**config.mk**
```make
export PLATFORM = asap7
export DESIGN_NAME = frac_norm_20
export DESIGN_NICKNAME = d
export VERILOG_FILES = /design/src/rtl/frac_norm_20.sv
export SDC_FILE = /design/constraint.sdc
export NUM_CORES = 1
export LEC_CHECK = 0
export BUFFER_PORTS_ARGS = -buffer_cell BUFx4_ASAP7_75t_R
export CAP_MARGIN = 30
export CORE_MARGIN = 3
export CORE_UTILIZATION = 41
export CORNER = BC
export DETAILED_ROUTE_END_ITERATION = 8
export GPL_TIMING_DRIVEN = 0
export PLACE_DENSITY_LB_ADDON = 0.12
export SYNTH_ARGS = -nofsm -noshare
export SYNTH_HDL_FRONTEND = slang
export SYNTH_SLANG_ARGS = --single-unit
export TNS_END_PERCENT = 50
```
**constraint.sdc**
```tcl
# times in ps, capacitances in fF
create_clock -name clk -period 225 [get_ports clk]
set_input_delay 0 -clock clk [delete_from_list [all_inputs] [get_ports clk]]
set_output_delay 0 -clock clk [all_outputs]
set_load 2 [all_outputs]
```
**src/rtl/frac_norm_20.sv**
```systemverilog
// Two-stage normaliser: 20-bit magnitude plus leading-one position -> 16-bit fraction and 6-bit exponent.
// Define FRAC_NORM_ROUND_EN for round-to-nearest-even on right shifts; truncation otherwise.
module frac_norm_20 (
  input  logic        clk,
  input  logic        rst_n,
  input  logic        in_valid,
  output logic        in_ready,
  input  logic [19:0] acc,
  input  logic [4:0]  lop,
  output logic        out_valid,
  input  logic        out_ready,
  output logic [15:0] frac,
  output logic [5:0]  exp,
  output logic        zero,
  output logic        err
);

  logic s1_valid;
  logic s1_load;
  logic s2_load;

  logic [15:0] n_frac;
  logic [5:0]  n_exp;
  logic        n_zero;
  logic        n_err;

  logic [15:0] s1_frac;
  logic [5:0]  s1_exp;
  logic        s1_zero;
  logic        s1_err;

  logic [15:0] r_frac;
  logic [5:0]  r_exp;

  assign s2_load  = !out_valid || out_ready;
  assign s1_load  = !s1_valid || s2_load;
  assign in_ready = s1_load;

  // Fixed slices for right shifts keep acc bits above lop-1 out of the result.
  always_comb begin
    n_frac = '0;
    n_exp  = '0;
    n_zero = 1'b0;
    n_err  = 1'b0;
    if (lop == 5'd0) begin
      n_zero = 1'b1;
    end else if (lop > 5'd20) begin
      n_zero = 1'b1;
      n_err  = 1'b1;
    end else begin
      n_exp = {1'b0, lop} - 6'd16;
      case (lop)
        5'd17:   n_frac = acc[16:1];
        5'd18:   n_frac = acc[17:2];
        5'd19:   n_frac = acc[18:3];
        5'd20:   n_frac = acc[19:4];
        default: n_frac = acc[15:0] << (5'd16 - lop);
      endcase
    end
  end

`ifdef FRAC_NORM_ROUND_EN
  logic        n_guard;
  logic        n_sticky;
  logic        s1_guard;
  logic        s1_sticky;
  logic        round_up;
  logic [16:0] sum;

  always_comb begin
    n_guard  = 1'b0;
    n_sticky = 1'b0;
    case (lop)
      5'd17: n_guard = acc[0];
      5'd18: begin n_guard = acc[1]; n_sticky = acc[0];    end
      5'd19: begin n_guard = acc[2]; n_sticky = |acc[1:0]; end
      5'd20: begin n_guard = acc[3]; n_sticky = |acc[2:0]; end
      default: ;
    endcase
  end

  always_ff @(posedge clk or negedge rst_n) begin
    if (!rst_n) begin
      s1_guard  <= 1'b0;
      s1_sticky <= 1'b0;
    end else if (s1_load) begin
      s1_guard  <= n_guard;
      s1_sticky <= n_sticky;
    end
  end

  // Guard is zero for every non-right-shift case, so rounding needs no direction qualifier.
  always_comb begin
    round_up = s1_guard & (s1_sticky | s1_frac[0]);
    sum      = {1'b0, s1_frac} + {16'd0, round_up};
    r_frac   = sum[15:0];
    r_exp    = s1_exp;
    if (sum[16]) begin
      r_frac = 16'h8000;
      r_exp  = s1_exp + 6'd1;
    end
  end
`else
  always_comb begin
    r_frac = s1_frac;
    r_exp  = s1_exp;
  end
`endif

  always_ff @(posedge clk or negedge rst_n) begin
    if (!rst_n) begin
      s1_valid <= 1'b0;
      s1_frac  <= '0;
      s1_exp   <= '0;
      s1_zero  <= 1'b0;
      s1_err   <= 1'b0;
    end else if (s1_load) begin
      s1_valid <= in_valid;
      s1_frac  <= n_frac;
      s1_exp   <= n_exp;
      s1_zero  <= n_zero;
      s1_err   <= n_err;
    end
  end

  always_ff @(posedge clk or negedge rst_n) begin
    if (!rst_n) begin
      out_valid <= 1'b0;
      frac      <= '0;
      exp       <= '0;
      zero      <= 1'b0;
      err       <= 1'b0;
    end else if (s2_load) begin
      out_valid <= s1_valid;
      frac      <= r_frac;
      exp       <= r_exp;
      zero      <= s1_zero;
      err       <= s1_err;
    end
  end

endmodule
```
**asap7_excerpts/config.mk**
```make
# From asap7/config.mk (excerpt)
# The design's config.mk overrides what is set with ?=.
export DONT_USE_CELLS          = *x1p*_ASAP7* *xp*_ASAP7*
export DONT_USE_CELLS          += SDF* ICG*
export IO_PLACER_H             ?= M4
export IO_PLACER_V             ?= M5
export PLACE_DENSITY ?= 0.60
export MIN_ROUTING_LAYER       ?= M2
export MIN_CLK_ROUTING_LAYER   ?= M4
export MAX_ROUTING_LAYER       ?= M7
```
**asap7_excerpts/tech.lef**
```lef
# From asap7/lef/asap7_tech_1x_201209.lef (excerpt)
LAYER M2
  TYPE ROUTING ;
  DIRECTION HORIZONTAL ;
  WIDTH 0.018 ;
  PITCH 0.045 0.036 ;
END M2
LAYER M3
  TYPE ROUTING ;
  DIRECTION VERTICAL ;
  PITCH 0.036 ;
  WIDTH 0.018 ;
END M3
LAYER M4
  TYPE ROUTING ;
  DIRECTION HORIZONTAL ;
  PITCH 0.048 ;
  WIDTH 0.024 ;
END M4
LAYER M5
  TYPE ROUTING ;
  DIRECTION VERTICAL ;
  PITCH 0.048 ;
  WIDTH 0.024 ;
END M5
LAYER M6
  TYPE ROUTING ;
  DIRECTION HORIZONTAL ;
  PITCH 0.064 ;
  WIDTH 0.032 ;
END M6
LAYER M7
  TYPE ROUTING ;
  DIRECTION VERTICAL ;
  PITCH 0.064 ;
  WIDTH 0.032 ;
  TYPE ROUTING ;
  DIRECTION VERTICAL ;
END M7
# From asap7/lef/asap7sc7p5t_28_R_1x_220121a.lef (excerpt)
SITE asap7sc7p5t
  CLASS CORE ;
  SIZE 0.054 BY 0.270 ;
END asap7sc7p5t
```
**asap7_excerpts/setRC.tcl**
```tcl
# From asap7/setRC.tcl (excerpt)
# Resistance in kohm and capacitance in fF, per um of wire. Final timing uses extracted values instead.
set_layer_rc -layer M2 -resistance 4.62311E-02 -capacitance 1.84542E-01
set_layer_rc -layer M3 -resistance 3.63251E-02 -capacitance 1.53955E-01
set_layer_rc -layer M4 -resistance 2.03083E-02 -capacitance 1.89434E-01
set_layer_rc -layer M5 -resistance 1.93005E-02 -capacitance 1.71593E-01
set_layer_rc -layer M6 -resistance 1.18619E-02 -capacitance 1.76146E-01
set_layer_rc -layer M7 -resistance 1.25311E-02 -capacitance 1.47030E-01
set_wire_rc -signal -resistance 3.23151E-02 -capacitance 1.73323E-01
set_wire_rc -clock -resistance 5.13971E-02 -capacitance 1.44549E-01
```
**asap7_excerpts/cells.lib**
```liberty
/* An excerpt, not the whole library; the values are those that the flow read. Cells: for some kinds
   of gate, the type with the most total area after synthesis. Some cells of the worst setup path
   after synthesis are included. Delay tables are given for some arcs of that path, cut to the rows
   and columns near its slews and loads. Of an arc's conditions, only those that set its delay on
   the path are kept. Units and nominal conditions, the same in each file, are given once.
   Everything else is left out. */
/* asap7/lib/NLDM/asap7sc7p5t_AO_RVT_FF_nldm_211120.lib.gz */
library (asap7sc7p5t_AO_RVT_FF_nldm_211120) {
  delay_model : table_lookup;
  capacitive_load_unit (1,ff);
  leakage_power_unit : "1pW";
  time_unit : "1ps";
  voltage_unit : "1V";
  input_threshold_pct_fall : 50;
  input_threshold_pct_rise : 50;
  nom_temperature : 0;
  nom_voltage : 0.77;
  output_threshold_pct_fall : 50;
  output_threshold_pct_rise : 50;
  slew_lower_threshold_pct_fall : 10;
  slew_lower_threshold_pct_rise : 10;
  slew_upper_threshold_pct_fall : 90;
  slew_upper_threshold_pct_rise : 90;
  operating_conditions (PVT_0P77V_0C) {
    process : 1;
    temperature : 0;
    voltage : 0.77;
  }
  lu_table_template (delay_template_7x7_x1) {
    variable_1 : input_net_transition;
    variable_2 : total_output_net_capacitance;
  }
  cell (AO21x1_ASAP7_75t_R) {
    area : 0.08748;
    leakage_power () {
      value : 82.0151;
    }
    pin (Y) {
      direction : output;
      function : "(A1 * A2) + (B)";
      timing () {
        related_pin : "B";
        timing_sense : positive_unate;
        timing_type : combinational;
        when : "(!A1 * A2)";
        cell_rise (delay_template_7x7_x1) {
          index_1 ("10, 20, 40");
          index_2 ("0.72, 1.44");
          values ( \
            "11.8318, 13.9384", \
            "13.9533, 16.1035", \
            "16.7949, 18.9545" \
          );
        }
      }
    }
    pin (A1) {
      direction : input;
      capacitance : 0.620008;
    }
    pin (A2) {
      direction : input;
      capacitance : 0.634173;
    }
    pin (B) {
      direction : input;
      capacitance : 0.634463;
    }
  }
}
/* asap7/lib/NLDM/asap7sc7p5t_INVBUF_RVT_FF_nldm_220122.lib.gz */
library (asap7sc7p5t_INVBUF_RVT_FF_nldm_211120) {
  lu_table_template (delay_template_7x7_x1) {
    variable_1 : input_net_transition;
    variable_2 : total_output_net_capacitance;
  }
  cell (BUFx3_ASAP7_75t_R) {
    area : 0.08748;
    pin (Y) {
      direction : output;
      function : "A";
      timing () {
        related_pin : "A";
        timing_sense : positive_unate;
        timing_type : combinational;
        cell_rise (delay_template_7x7_x1) {
          index_1 ("10, 20, 40, 80");
          index_2 ("2.88, 5.76, 11.52, 23.04");
          values ( \
            "14.7776, 17.6644, 22.9715, 33.2555", \
            "17.495, 20.3944, 25.6585, 35.9459", \
            "21.1285, 24.0605, 29.4169, 39.6587", \
            "25.8579, 28.8689, 34.2457, 44.549" \
          );
        }
      }
    }
    pin (A) {
      direction : input;
      capacitance : 0.693513;
    }
  }
}
/* asap7/lib/NLDM/asap7sc7p5t_OA_RVT_FF_nldm_211120.lib.gz */
library (asap7sc7p5t_OA_RVT_FF_nldm_211120) {
  lu_table_template (delay_template_7x7_x1) {
    variable_1 : input_net_transition;
    variable_2 : total_output_net_capacitance;
  }
  cell (OA211x2_ASAP7_75t_R) {
    area : 0.11664;
    leakage_power () {
      value : 109.87;
    }
    pin (Y) {
      direction : output;
      function : "(A1 * B * C) + (A2 * B * C)";
    }
    pin (A1) {
      direction : input;
      capacitance : 0.541166;
    }
    pin (A2) {
      direction : input;
      capacitance : 0.570419;
    }
    pin (B) {
      direction : input;
      capacitance : 0.437017;
    }
    pin (C) {
      direction : input;
      capacitance : 0.447261;
    }
  }
  cell (OA33x2_ASAP7_75t_R) {
    area : 0.1458;
    pin (Y) {
      direction : output;
      function : "(A1 * B1) + (A1 * B2) + (A1 * B3) + (A2 * B1) + (A2 * B2) + (A2 * B3) + (A3 * B1) + (A3 * B2) + (A3 * B3)";
      timing () {
        related_pin : "B3";
        timing_sense : positive_unate;
        timing_type : combinational;
        when : "(A1 * !A2 * !A3 * !B1 * !B2)";
        cell_rise (delay_template_7x7_x1) {
          index_1 ("5, 10");
          index_2 ("1.44, 2.88, 5.76");
          values ( \
            "18.1248, 20.7914, 25.3078", \
            "19.5012, 22.1623, 26.6814" \
          );
        }
      }
    }
    pin (A1) {
      direction : input;
      capacitance : 0.578531;
    }
    pin (A2) {
      direction : input;
      capacitance : 0.549407;
    }
    pin (A3) {
      direction : input;
      capacitance : 0.613542;
    }
    pin (B1) {
      direction : input;
      capacitance : 0.612837;
    }
    pin (B2) {
      direction : input;
      capacitance : 0.593412;
    }
    pin (B3) {
      direction : input;
      capacitance : 0.648884;
    }
  }
}
/* asap7/lib/NLDM/asap7sc7p5t_SIMPLE_RVT_FF_nldm_211120.lib.gz */
library (asap7sc7p5t_SIMPLE_RVT_FF_nldm_250407) {
  lu_table_template (delay_template_7x7) {
    variable_1 : input_net_transition;
    variable_2 : total_output_net_capacitance;
  }
  cell (NAND2x1_ASAP7_75t_R) {
    area : 0.08748;
    cell_leakage_power : 73.0228;
    leakage_power () {
      value : 73.0228;
    }
    pin (Y) {
      direction : output;
      function : "(!A) + (!B)";
    }
    pin (A) {
      direction : input;
      capacitance : 1.07898;
    }
    pin (B) {
      direction : input;
      capacitance : 1.08055;
    }
  }
  cell (NOR2x1_ASAP7_75t_R) {
    area : 0.08748;
    pin (Y) {
      direction : output;
      function : "(!A * !B)";
      timing () {
        related_pin : "B";
        timing_sense : negative_unate;
        timing_type : combinational;
        cell_rise (delay_template_7x7) {
          index_1 ("5, 10, 20, 40");
          index_2 ("2.88, 5.76");
          values ( \
            "11.7201, 19.1487", \
            "13.2457, 20.7021", \
            "16.3684, 23.8618", \
            "20.9371, 30.0901" \
          );
        }
      }
    }
    pin (A) {
      direction : input;
      capacitance : 1.08944;
    }
    pin (B) {
      direction : input;
      capacitance : 1.10419;
    }
  }
  cell (OR2x2_ASAP7_75t_R) {
    area : 0.08748;
    cell_leakage_power : 106.799;
    leakage_power () {
      value : 106.799;
    }
    pin (Y) {
      direction : output;
      function : "(A) + (B)";
      timing () {
        related_pin : "A";
        timing_sense : positive_unate;
        timing_type : combinational;
        cell_fall (delay_template_7x7) {
          index_1 ("20, 40, 80");
          index_2 ("1.44, 2.88, 5.76");
          values ( \
            "20.041, 22.4971, 26.5933", \
            "23.4809, 26.0188, 30.2268", \
            "28.4383, 31.1127, 35.4661" \
          );
        }
      }
    }
    pin (A) {
      direction : input;
      capacitance : 0.574119;
    }
    pin (B) {
      direction : input;
      capacitance : 0.572042;
    }
  }
}
/* asap7/lib/NLDM/asap7sc7p5t_SEQ_RVT_FF_nldm_220123.lib */
library (asap7sc7p5t_SEQ_RVT_FF_nldm_220123) {
  lu_table_template (delay_template_7x7) {
    variable_1 : input_net_transition;
    variable_2 : total_output_net_capacitance;
  }
  cell (DFFASRHQNx1_ASAP7_75t_R) {
    area : 0.37908;
    leakage_power () {
      value : 190.671;
    }
    pin (QN) {
      direction : output;
      function : "IQN";
      timing () {
        related_pin : "CLK";
        timing_sense : non_unate;
        timing_type : rising_edge;
        cell_fall (delay_template_7x7) {
          index_1 ("5, 10");
          index_2 ("1.44, 2.88, 5.76");
          values ( \
            "40.4407, 46.7566, 56.3899", \
            "41.9779, 48.2945, 57.9249" \
          );
        }
      }
    }
    pin (CLK) {
      direction : input;
      capacitance : 0.503152;
    }
    pin (D) {
      direction : input;
      capacitance : 0.623429;
    }
    pin (RESETN) {
      direction : input;
      capacitance : 0.802909;
    }
    pin (SETN) {
      direction : input;
      capacitance : 1.16446;
    }
    ff (IQN,IQNN) {
      clear : "!SETN";
      clocked_on : "CLK";
      next_state : "!D";
      preset : "!RESETN";
    }
  }
}
```
[Word level (Yosys, flattened, before mapping)]
Index checks and enable logic that the tools add are counted.
W data, S select, Z words.
Word-level totals
  input bits: 29
  logic and storage cells: 31
  register bits after elaboration: 50
  output and inout port bits: 26
Cells by class
  shift-type cells: 1
  add/subtract/negate cells: 2
  mux-type cells: 8
  $lt $le $gt $ge: 1
  equality and inequality tests: 4
  reductions and logical operators: 5
Operators with widths (count)
  $pmux W16 S4: 1
  $mux W16: 2
  $eq A5 B5 Y1 const B: 4
  $shl A16 B5 Y16: 1
  $mux W6: 2
  $sub A5 B5 Y6 const B: 1
  $gt A5 B5 Y1 const B: 1
  $logic_not A5 Y1: 1
  $sub A5 B5 Y5 const A: 1
  $mux W1: 3
  $logic_not A1 Y1: 2
  $logic_or A1 B1 Y1: 2

[Longest topological paths before layout]
  word-level depth: 5
  depth in mapped cells: 7
  gate-level depth less buffers: 5

[Worst setup path after synthesis]
Ideal clock, no wire load.
  path type: flip-flop to flip-flop
  start point: register out_valid
  end point: register s1_frac[6] (netlist: r_frac[6])
  cell stages (with the launch flop): 8
  period minus slack after synthesis: 184.7 ps
  buffers on the path: 3
  setup slack: 40.3 ps
  setup time: 14.7 ps
  arrival time: 170.0 ps
  required time: 210.3 ps
  cells stage by stage: DFFASRHQNx1 OR2x2 BUFx2 NOR2x1 BUFx3 BUFx3 AO21x1 OA33x2
On the way
  cells in the longest elaborated chain, start to end: 3
RTL lines
  start, declared: line 10  | output logic out_valid,
  start signal, assigned: line 134  | out_valid <= s1_valid;
  $logic_not A1 Y1: line 35  | assign s2_load = !out_valid || out_ready;
  $logic_or A1 B1 Y1: line 35
  $logic_or A1 B1 Y1: line 36  | assign s1_load = !s1_valid || s2_load;
  end signal, assigned: line 119  | s1_frac <= n_frac;
  end, declared: line 27  | logic [15:0] s1_frac;
Every way passes these cells.
A chain may end at the register's enable or synchronous reset.

[Worst setup path after layout]
  start point: register out_valid
  end point: output in_ready
On the way
  cells in the longest elaborated chain, start to end: 3
RTL lines
  $logic_not A1 Y1: line 35
  $logic_or A1 B1 Y1: line 35
  $logic_or A1 B1 Y1: line 36
  end, declared: line 7  | output logic in_ready,
Every way passes these cells.

[Use of the excerpt's cells after synthesis]
Instances and area
  DFFASRHQNx1: count 48, total area 18.196 sq um
  OA211x2: count 31, total area 3.616 sq um
  NAND2x1: count 31, total area 2.712 sq um
  AO21x1: count 25, total area 2.187 sq um
  OR2x2: count 21, total area 1.837 sq um
  OA33x2: count 9, total area 1.312 sq um
  BUFx3: count 9, total area 0.787 sq um
  NOR2x1: count 6, total area 0.525 sq um
  types not in the excerpt (24): count 191, total area 18.108 sq um
  all cells: count 371, total area 49.280 sq um

[Slew, load and delay along the worst setup path after synthesis]
Ideal clock, no wire load.
Launch
  path type: flip-flop to flip-flop
  launch clock arrival: 0.0 ps
Arc by arc
  DFFASRHQNx1: timing arc CLK to QN, edges rise to fall, input slew 0.0 ps, output load 2.35 fF, cell delay 42.9 ps, arrival at the output 42.9 ps
  OR2x2: timing arc A to Y, edges fall to fall, input slew 24.0 ps, output load 0.58 fF, cell delay 19.2 ps, arrival at the output 62.1 ps
  BUFx2: timing arc A to Y, edges fall to fall, input slew 6.2 ps, output load 4.05 fF, cell delay 17.5 ps, arrival at the output 79.7 ps
  NOR2x1: timing arc B to Y, edges fall to rise, input slew 13.2 ps, output load 3.00 fF, cell delay 14.6 ps, arrival at the output 94.2 ps
  BUFx3: timing arc A to Y, edges rise to rise, input slew 21.9 ps, output load 7.03 fF, cell delay 21.9 ps, arrival at the output 116.1 ps
  BUFx3: timing arc A to Y, edges rise to rise, input slew 17.4 ps, output load 8.96 fF, cell delay 22.6 ps, arrival at the output 138.7 ps
  AO21x1: timing arc B to Y, edges rise to rise, input slew 21.1 ps, output load 0.65 fF, cell delay 13.9 ps, arrival at the output 152.6 ps
  OA33x2: timing arc B3 to Y, edges rise to rise, input slew 7.9 ps, output load 0.62 fF, cell delay 17.4 ps, arrival at the output 170.0 ps
End of the path
  arrival time: 170.0 ps
  required time: 210.3 ps
  setup slack: 40.3 ps

==> impl_metrics.yaml <==
critical_path:
  critPathLaunchType: "flop"
  crit_path_top_delay_cell: "DFFASRHQNx1"
  critPathRequiredTime_ps: 225
  worstSetupEndpointType: "output pin"
  cp_top_family: "buffers and inverters"
  ff2ff_path_depth: 6
  reg2reg_slack_ps: 31
  crit_arrival_ps: 207
  cp_num_buf_inv: 3
  timing.rr.start: "out_valid$_DFFE_PN0P_"
  r2r-end: "r_frac[8]$_DFFE_PN0P_"
  path_class: "flop to output pin"
  max_stage_delay_ps: 49
  crit_path_cell_trace: "OR2x2 > BUFx2 > NOR2x2 > INVx2 > BUFx4"
  critPathMaxFanout: 14
clock_tree:
  clock_latency_ps: 44
  clock-root-buffer: "BUFx4"
  clkTransAtPathRegs_ps: 21
  cts_buffers: 5
  clock_sinks: 48
  clockBufferDepth: 2
  cts_max_level: 2
  cts_tree: "done"
  cts_setup_buffers: 0
placed_design:
  dp_hpwl_um: 1070
  gp_congestion: 0.563
  dp_cells: 548
  place_area_um2: 58.9
  numPortBuffers: 52
floorplan:
  rows: 39
  die_y_um: 17.0
  die_x_um: 17.0
  initial_core_util_pct: 42.9
  core_area_um2: 115
  dieArea_um2: 288
  ioPinCount: 55
drt:
  first_pass_iters: 4
  wire_per_inst_um: 2.35
  vias: 4165
  vias_per_cell: 7.29
  postRouteAntennaNets: 0
  drt_iter0_markers: 129
  wirelength_um: 1340
  drc: 0
synthesis:
  synth_cells: 371
  seq_area_frac_synth_pct: 36.9
  ys_warn_count: 1
  postSynth.asyncResetShare_pct: 100
  syn-cell-area_um2: 49.3
  ys.flop_type: "DFFASRHQNx1"
  syn_area_per_cell_um2: 0.133
  yosys_register_bits: 48
  synth.distinct_cells: 32
power_and_ir_drop:
  comb_power_share_pct: 40.8
  power.switching_mw: 0.303
  irDropWorstVdd_mv: 8.34
  clkPwrFrac_pct: 20.4
  leakage_nw: 32.6
  p_int_mw: 0.599
  power_frac_seq_pct: 38.8
  p_per_area_nw_per_um2: 14800
  power_mw: 0.902
  swShare_pct: 33.6
sta:
  setup_violations: 0
  min_period_ps: 207
  finalHoldViolCount: 0
  tns_ps: 0
  finalClockSkew_ps: 3.39
  rsz0062_at_grt: "false"
  hold_ws_ps: 2.08
  maxSlewViolCount: 0
  worstMarginPinSlew_ps: 168
  fmax_mhz: 4830
  maxSlewHeadroom_pct: 47.4
  period_share_pct: 92.1
finish:
  regArea_um2: 18.2
  num-nets-final: 521
  final_cell_mix: "BUFx4, DFFASRHQNx1, TIEHIx1, INVx1"
  fill_cells: 632
  final_common_cell: "BUFx4"
  design_area_um2: 60.9
  diodes: 0
  drive_gt1_share_pct: 46.9
  layout.cells.non_filler: 571
  syn_to_final_growth_pct: 23.6
  multi_input_area_um2: 26.7
global_routing:
  grt_max_degree: 49
  m2_usage_pct: 12.0
  grt-busiest-layer: "M2"
  grt_pass1_vias: 3670
  grt-ovfl-total: 0
  grt_use_m3_pct: 11.2
  grt_pass1_wl_um: 2060
  grt.m4_usage_pct: 2.35
  grt_usage_pct: 5.53
min_path:
  hold_depth: 4
  hold_class: "input port to flop"
  whs_endpoint: "r_exp[4]$_DFFE_PN0P_"
  min-delay-start: "lop[4]"
run:
  drv_cap: 0
status:
  status: "finished, final reports clean"
-- cell type report --
cell class                 instances  share of cell area [%]
buffer                            29                    4.09
clock buffer                       7                    1.24
clock inverter                     1                   0.144
inverter                          41                    2.99
multi-input combinational        251                    43.8
sequential                        48                    29.9
tap                               78                    3.73
tie                               48                    3.45
timing repair buffer              68                    10.6
-- metal layers --
layer | vias up | wire length (um)
M1 | 1542 | -
M2 | 2238 | 444
M3 | 345 | 653
M4 | 40 | 205
M5 | 0 | 38
M6 | 0 | 0
M7 | - | 0
-- kinds of logic (layout without fill, tap and decap cells) --
logic type,after synthesis,in the layout,share of synthesized area [%]
AO/OA/AOI/OAI,136,136,32.8
AND/OR/NAND/NOR,114,114,20.9
XOR/XNOR,1,1,0.325
buffers and inverters,71,146,8.93
flip-flops,48,48,36.9
other,1,48,0.0888
-- through the flow --
step | setup WS [ps] | util, %
after global placement | 18.6 | 51.3
final | 17.8 | 53.0
after detailed placement | 17.3 | 51.3
after CTS | 1.10 | 53.0
after global routing | 1.98 | 53.0
after floorplan | 40.3 | -
-- tightest hold or removal path, delay by kind of cell --
family	cells	cell delay (ps)
AND/OR/NAND/NOR	1	14
buffers and inverters	2	40
AO/OA/AOI/OAI	1	5
-- power groups by stage --
| stage | registers (mW) | logic [mW] | clock network (mW) |
|---|---|---|---|
| 6_report | 0.350 | 0.368 | 0.184 |
| 5_1_grt | 0.353 | 0.387 | 0.196 |
| 4_1_cts | 0.350 | 0.371 | 0.186 |
| 3_5_place_dp | 0.358 | 0.364 | 0 |
| 3_3_place_gp | 0.357 | 0.362 | 0 |
| 2_1_floorplan | 0.355 | 0.250 | 0 |
-- cells in the mapped netlist, types with 6 or more instances --
library cell / instances / share of area, %
DFFASRHQNx1: 48 / 37
INVx1: 39 / 3.5
OA21x2: 34 / 7.0
NAND2x1: 31 / 5.5
OA211x2: 31 / 7.3
AO21x1: 25 / 4.4
OR2x2: 21 / 3.7
OR3x1: 19 / 3.4
BUFx2: 17 / 2.5
AND3x1: 15 / 2.7
AND2x2: 13 / 2.3
AO32x1: 12 / 2.8
BUFx3: 9 / 1.6
OA33x2: 9 / 2.7
AO222x2: 7 / 2.5
NOR2x1: 6 / 1.1
-- repair_timing --
item	CTS	global route
gates resized for setup	0	1
setup endpoints to repair	0	1
hold buffers	16	0
hold endpoints to repair	67	0
-- how the worst max path moves through the flow --
stage / startpoint / endpoint / cells past startpoint
finish: out_valid$_DFFE_PN0P_ / in_ready / 5
global route: out_valid$_DFFE_PN0P_ / in_ready / 5
CTS: out_valid$_DFFE_PN0P_ / in_ready / 6
detailed placement: out_valid$_DFFE_PN0P_ / r_frac[6]$_DFFE_PN0P_ / 7
global placement: out_valid$_DFFE_PN0P_ / r_frac[6]$_DFFE_PN0P_ / 7
floorplan: out_valid$_DFFE_PN0P_ / r_frac[6]$_DFFE_PN0P_ / 7
-- flip-flops by register name, indices dropped and copies added, names as in the netlist --
| register | count |
|---|---|
| frac | 16 |
| r_frac | 16 |
| exp | 5 |
| r_exp | 5 |
| err | 1 |
| out_valid | 1 |
| s1_err | 1 |
| s1_valid | 1 |
| s1_zero | 1 |
| zero | 1 |
Note: power is estimated with default switching activity, not from simulation.
